`src/rtl/jpeg_ycc_block_front.sv`:
```
// ============================================================================
// Module   : jpeg_ycc_block_front
// Brief    : 2-stage RGB->YCbCr (JFIF, 8-bit fixed point) plus Y block collector.
//            Optional macro YCC_ROUND_EN: round-half-up instead of floor.
// Revision : 1.0 - initial release
// ============================================================================
`default_nettype none

module jpeg_ycc_block_front #(
  parameter int BLOCK_PIX = 64
) (
  input  logic                          clock,
  input  logic                          reset_n,
  input  logic                          input_1pix_enable,
  input  logic [7:0]                    Red,
  input  logic [7:0]                    Green,
  input  logic [7:0]                    Blue,
  input  logic                          input_enable,
  output logic [23:0]                   ycc_out,
  output logic                          ycc_valid,
  output logic [8*BLOCK_PIX-1:0]        pix_data,
  output logic                          block_valid,
  output logic [$clog2(BLOCK_PIX)-1:0]  pix_count
);

  localparam int c_cnt_w = $clog2(BLOCK_PIX);
  localparam logic [c_cnt_w-1:0] c_last = c_cnt_w'(BLOCK_PIX - 1);
  localparam logic [c_cnt_w-1:0] c_one  = c_cnt_w'(1);
  localparam logic signed [17:0] c_off  = 18'sd128;
`ifdef YCC_ROUND_EN
  localparam logic signed [17:0] c_rnd  = 18'sd128;
`else
  localparam logic signed [17:0] c_rnd  = 18'sd0;
`endif

  function automatic logic [7:0] clamp8(input logic signed [17:0] v);
    if (v < 18'sd0)
      return 8'd0;
    else if (v > 18'sd255)
      return 8'd255;
    else
      return v[7:0];
  endfunction

  logic signed [17:0] w_r, w_g, w_b;
  logic signed [17:0] w_sy, w_scb, w_scr;
  logic signed [17:0] r_sy, r_scb, r_scr;
  logic               r_v1;
  logic [23:0]        r_ycc;
  logic               r_v2;

  assign w_r = $signed({10'd0, Red});
  assign w_g = $signed({10'd0, Green});
  assign w_b = $signed({10'd0, Blue});

  assign w_sy  =  18'sd77  * w_r + 18'sd150 * w_g + 18'sd29  * w_b + c_rnd;
  assign w_scb = -18'sd43  * w_r - 18'sd85  * w_g + 18'sd128 * w_b + c_rnd;
  assign w_scr =  18'sd128 * w_r - 18'sd107 * w_g - 18'sd21  * w_b + c_rnd;

  always_ff @(posedge clock) begin
    if (!reset_n) begin
      r_sy  <= '0;
      r_scb <= '0;
      r_scr <= '0;
      r_v1  <= 1'b0;
    end else begin
      r_v1 <= input_1pix_enable;
      if (input_1pix_enable) begin
        r_sy  <= w_sy;
        r_scb <= w_scb;
        r_scr <= w_scr;
      end
    end
  end

  // Output register only moves on valid data so ycc_out holds across bubbles.
  always_ff @(posedge clock) begin
    if (!reset_n) begin
      r_ycc <= '0;
      r_v2  <= 1'b0;
    end else begin
      r_v2 <= r_v1;
      if (r_v1)
        r_ycc <= {clamp8(r_sy >>> 8),
                  clamp8((r_scb >>> 8) + c_off),
                  clamp8((r_scr >>> 8) + c_off)};
    end
  end

  assign ycc_out   = r_ycc;
  assign ycc_valid = r_v2;

  logic [8*BLOCK_PIX-1:0] r_buf;
  logic [8*BLOCK_PIX-1:0] w_buf_next;
  logic [8*BLOCK_PIX-1:0] r_pix_data;
  logic [c_cnt_w-1:0]     r_cnt;
  logic [c_cnt_w-1:0]     w_wr_idx;
  logic                   r_bv;

  // A restart redirects the concurrent sample to entry 0.
  assign w_wr_idx = input_enable ? '0 : r_cnt;

  always_comb begin
    w_buf_next = r_buf;
    if (r_v2)
      w_buf_next[{w_wr_idx, 3'b000} +: 8] = r_ycc[23:16];
  end

  always_ff @(posedge clock) begin
    if (!reset_n) begin
      r_buf      <= '0;
      r_pix_data <= '0;
      r_cnt      <= '0;
      r_bv       <= 1'b0;
    end else begin
      r_buf <= w_buf_next;
      r_bv  <= 1'b0;
      if (input_enable) begin
        r_cnt <= r_v2 ? c_one : '0;
      end else if (r_v2) begin
        r_cnt <= r_cnt + c_one;
        if (r_cnt == c_last) begin
          r_pix_data <= w_buf_next;
          r_bv       <= 1'b1;
        end
      end
    end
  end

  assign pix_data    = r_pix_data;
  assign block_valid = r_bv;
  assign pix_count   = r_cnt;

endmodule

`default_nettype wire

```
`config.mk`:
```
export PLATFORM = asap7
export DESIGN_NAME = jpeg_ycc_block_front
export DESIGN_NICKNAME = d
export VERILOG_FILES = /design/src/rtl/jpeg_ycc_block_front.sv
export SDC_FILE = /design/constraint.sdc
export NUM_CORES = 2
export LEC_CHECK = 0
export BUFFER_PORTS_ARGS = -buffer_cell BUFx2_ASAP7_75t_R
export CORE_MARGIN = 1.2
export CORE_UTILIZATION = 34
export CORNER = WC
export CTS_BUF_LIST = BUFx2_ASAP7_75t_R
export CTS_CLUSTER_SIZE = 12
export DETAILED_ROUTE_END_ITERATION = 16
export GPL_ROUTABILITY_DRIVEN = 0
export GPL_TIMING_DRIVEN = 0
export PLACE_DENSITY = 0.61
export RECOVER_POWER = 100
export SLEW_MARGIN = 20
export SYNTH_ARGS = -nofsm -noshare
export SYNTH_HDL_FRONTEND = slang
export SYNTH_SLANG_ARGS = --single-unit
```
`constraint.sdc`:
```
# times in ps, capacitances in fF
create_clock -name clock -period 2100 [get_ports clock]
set_clock_uncertainty 10 [all_clocks]
set_input_delay 210 -clock clock [delete_from_list [all_inputs] [get_ports clock]]
set_output_delay 210 -clock clock [all_outputs]
set_load 2 [all_outputs]
```
==> metrics.txt <==
Finished Core Util 0.372; share of layout cells above drive strength 1 0.486; largest net degree at the start of global routing 17; PD cells 1450 nW/µm²; CTS sink cnt between 1000 and 1500; final worst slack between 200 and 300 ps; Worst VDD drop 1.34 mV; asr flop ratio synth 0; Synthesis Warnings 1; die width 50.6 µm; CTS tree built; delay-heaviest family, CP adder cells; CP Launch Type input port; Std-Cell Rows 178; WP depth 32; H-tree depth 4; PnR Total Power between 1000 and 1500 µW; clk root buf BUFx2; max_cap viols 0; post-synthesis simple-gate area fraction 0.225; Hold Path Class in -> reg; CP arrival ~2000 ps; worst r2r src pix_count[1]; Final #Nets 7281; Syn Nets 6515; DP Worst Slack approximately 79 ps; Synth cell types 46; XOR/XNOR Fraction of Synth Area 0.0373; RSZ-0062 raised after global routing false; I/O Pins between 500 and 600; vias in the first global route 49291; die area about 2600 µm²; Tightest Pin Transition around 240 ps; Seq/Total Area, Yosys 0.396; Initial Util 0.342; largest stage delay on the critical path 121 ps; drt first pass iters 5; first-pass GRT wire length around 32000 µm; area share of fa/ha/maj cells after synthesis 0.0353; fin crit period around 1800 ps; FF-to-FF setup slack 1185 ps; final period utilization 0.862; Avg Vias per Cell 7.28; total global-route track usage 0.106; number of buffers created by CTS around 190; port bufs 568; synthesized cell area between 700 and 800 µm²; grt total ovfl 0; setup TNS 0 ps; Mean Syn Cell Area 0.124 µm²; drt wl/cell 3.03 µm; max-slew violations 0; RR Endpoint pix_data[111]; Crit Path Category in -> reg; final setup vio count 0; slowest CP cell FAx1; Max Buffers Root-to-Sink 3; Critical path origin Green[2]; Post-Syn Instances 6374; fill count approximately 11000; WHS Path Cells 5; cell mode on critical path FAx1; crit path max fanout 10; #FFs+latches synth roughly 1100; ys flop type DFFHQNx1; final hold violation count 0; Compound-Gate Fraction of Synth Area 0.169; fmax ~0.55 GHz; DRC violations left 0; Crit. End Element register; Crit path required time ~2300 ps; Antenna Nets Post-Route 0; clock latency on the worst-skew pair approximately 250 ps; Routed WL 23300 µm; n_diodes 0; via count ~56000; main combinational cell family by area after synthesis simple AND/OR/NAND/NOR gates; CP Capture Point r_sy[14]; Slew HR 0.245; die height 50.6 µm; area grow syn2layout 8.89%; 1st-iter DRT viols 1028; P_leak approximately 13 µW; Reg2Reg Depth 15; Post-CTS Resized 0; Worst Path Buf+Inv 7; DP HPWL between 15000 and 20000 µm; Core Footprint between 2000 and 2500 µm²; status completed; area occupied by multi-input gates roughly 370 µm²; Seq. cell area ~310 µm²; Reg clk slew, reported paths approximately 39 ps
-- stage by stage --
stage | area [µm²] | instances | hold WS [ps]
3_5_place_dp | 846 | 7395 | 74.8
5_1_grt | 861 | 7697 | 24.7
4_1_cts | 868 | 7696 | 12.9
6_report | 861 | 7697 | 72.2
3_3_place_gp | 845 | 7388 | 75.4
2_1_floorplan | 791 | 6374 | 70.5
-- worst min path at each step --
stage                            from         to  slack [ps]
finish              input_1pix_enable  r_scb[16]          72
global route        input_1pix_enable  r_scb[16]          25
CTS                 input_1pix_enable  r_scb[16]          13
detailed placement          r_scr[15]  r_scr[15]          75
global placement            r_scr[15]  r_scr[15]          75
floorplan                   r_scr[15]  r_scr[15]          71
-- logic make-up after synthesis --
group / count (synthesis)
adder cells (fa/ha/maj): 150
XOR/XNOR: 184
AND/OR/NAND/NOR: 1997
flip-flops: 1073
AO/OA/AOI/OAI: 1248
buffers and inverters: 1722
-- cell type report --
class | instances | share of cell area
clock inverter | 38 | 0.00328
multi-input combinational | 3579 | 0.426
sequential | 1073 | 0.363
buffer | 983 | 0.0838
clock buffer | 260 | 0.0220
timing repair buffer | 579 | 0.0490
tap | 446 | 0.0151
inverter | 739 | 0.0377
-- per-layer routing --
layer	up-vias	wire [µm]	part of all wire	track usage
M7	-	0	0	0
M6	0	1	0.000043	0
M5	4	741	0.032	0.0233
M4	643	2220	0.095	0.0299
M3	3149	11300	0.49	0.219
M2	31241	9000	0.39	0.241
M1	20968	-	-	-
-- state kept, by name (all words and copies together) (netlist names) --
| name | flops |
|---|---|
| ycc_valid | 1 |
| r_v1 | 1 |
| r_sy | 8 |
| ycc_out | 24 |
| pix_count | 6 |
| pix_data | 512 |
| r_scr | 8 |
| block_valid | 1 |
| r_buf | 504 |
| r_scb | 8 |
-- placed cells by master, fill, tap and decap left out, types with 54 or more instances in the layout --
cell,count
AND2x2,588
AND3x1,84
AO21x1,371
BUFx2,1801
DFFHQNx1,1073
FAx1,113
INVx1,731
NAND2x1,798
NOR2x1,401
OA211x2,579
OA21x2,226
XNOR2x2,128
XOR2x2,54
-- timing repair --
action                                 4_1_cts  5_1_grt
setup buffers                                0        0
hold buffers                                 3        1
endpoints found under the hold margin        1        2
-- worst min-delay path: cells and delay by family --
kind | cells | cell delay [ps]
compound gates | 2 | 36
buf+inv | 2 | 69
simple gates | 1 | 34
-- cell usage after synthesis (all sizes together) (30+ instances only) --
library cell / instances / area, µm²
DFFHQN: 1073 / 313
BUF: 983 / 77.1
NAND2: 798 / 70.3
INV: 739 / 32.4
AND2: 588 / 52.1
OA211: 579 / 67.5
NOR2: 401 / 35.7
AO21: 371 / 32.5
OA21: 226 / 23.1
XNOR2: 130 / 20.9
FA: 113 / 23.1
AND3: 84 / 7.36
XOR2: 54 / 8.66
OR3: 50 / 4.37
MAJ: 37 / 4.86
OR2: 30 / 2.62
-- power breakdown --
part           leakage (µW)  switching (µW)  internal, µW
clock                 0.281             174           101
sequential             2.70            2.83           484
combinational          10.1             226           249
Note: power is estimated with default switching activity, not from simulation.
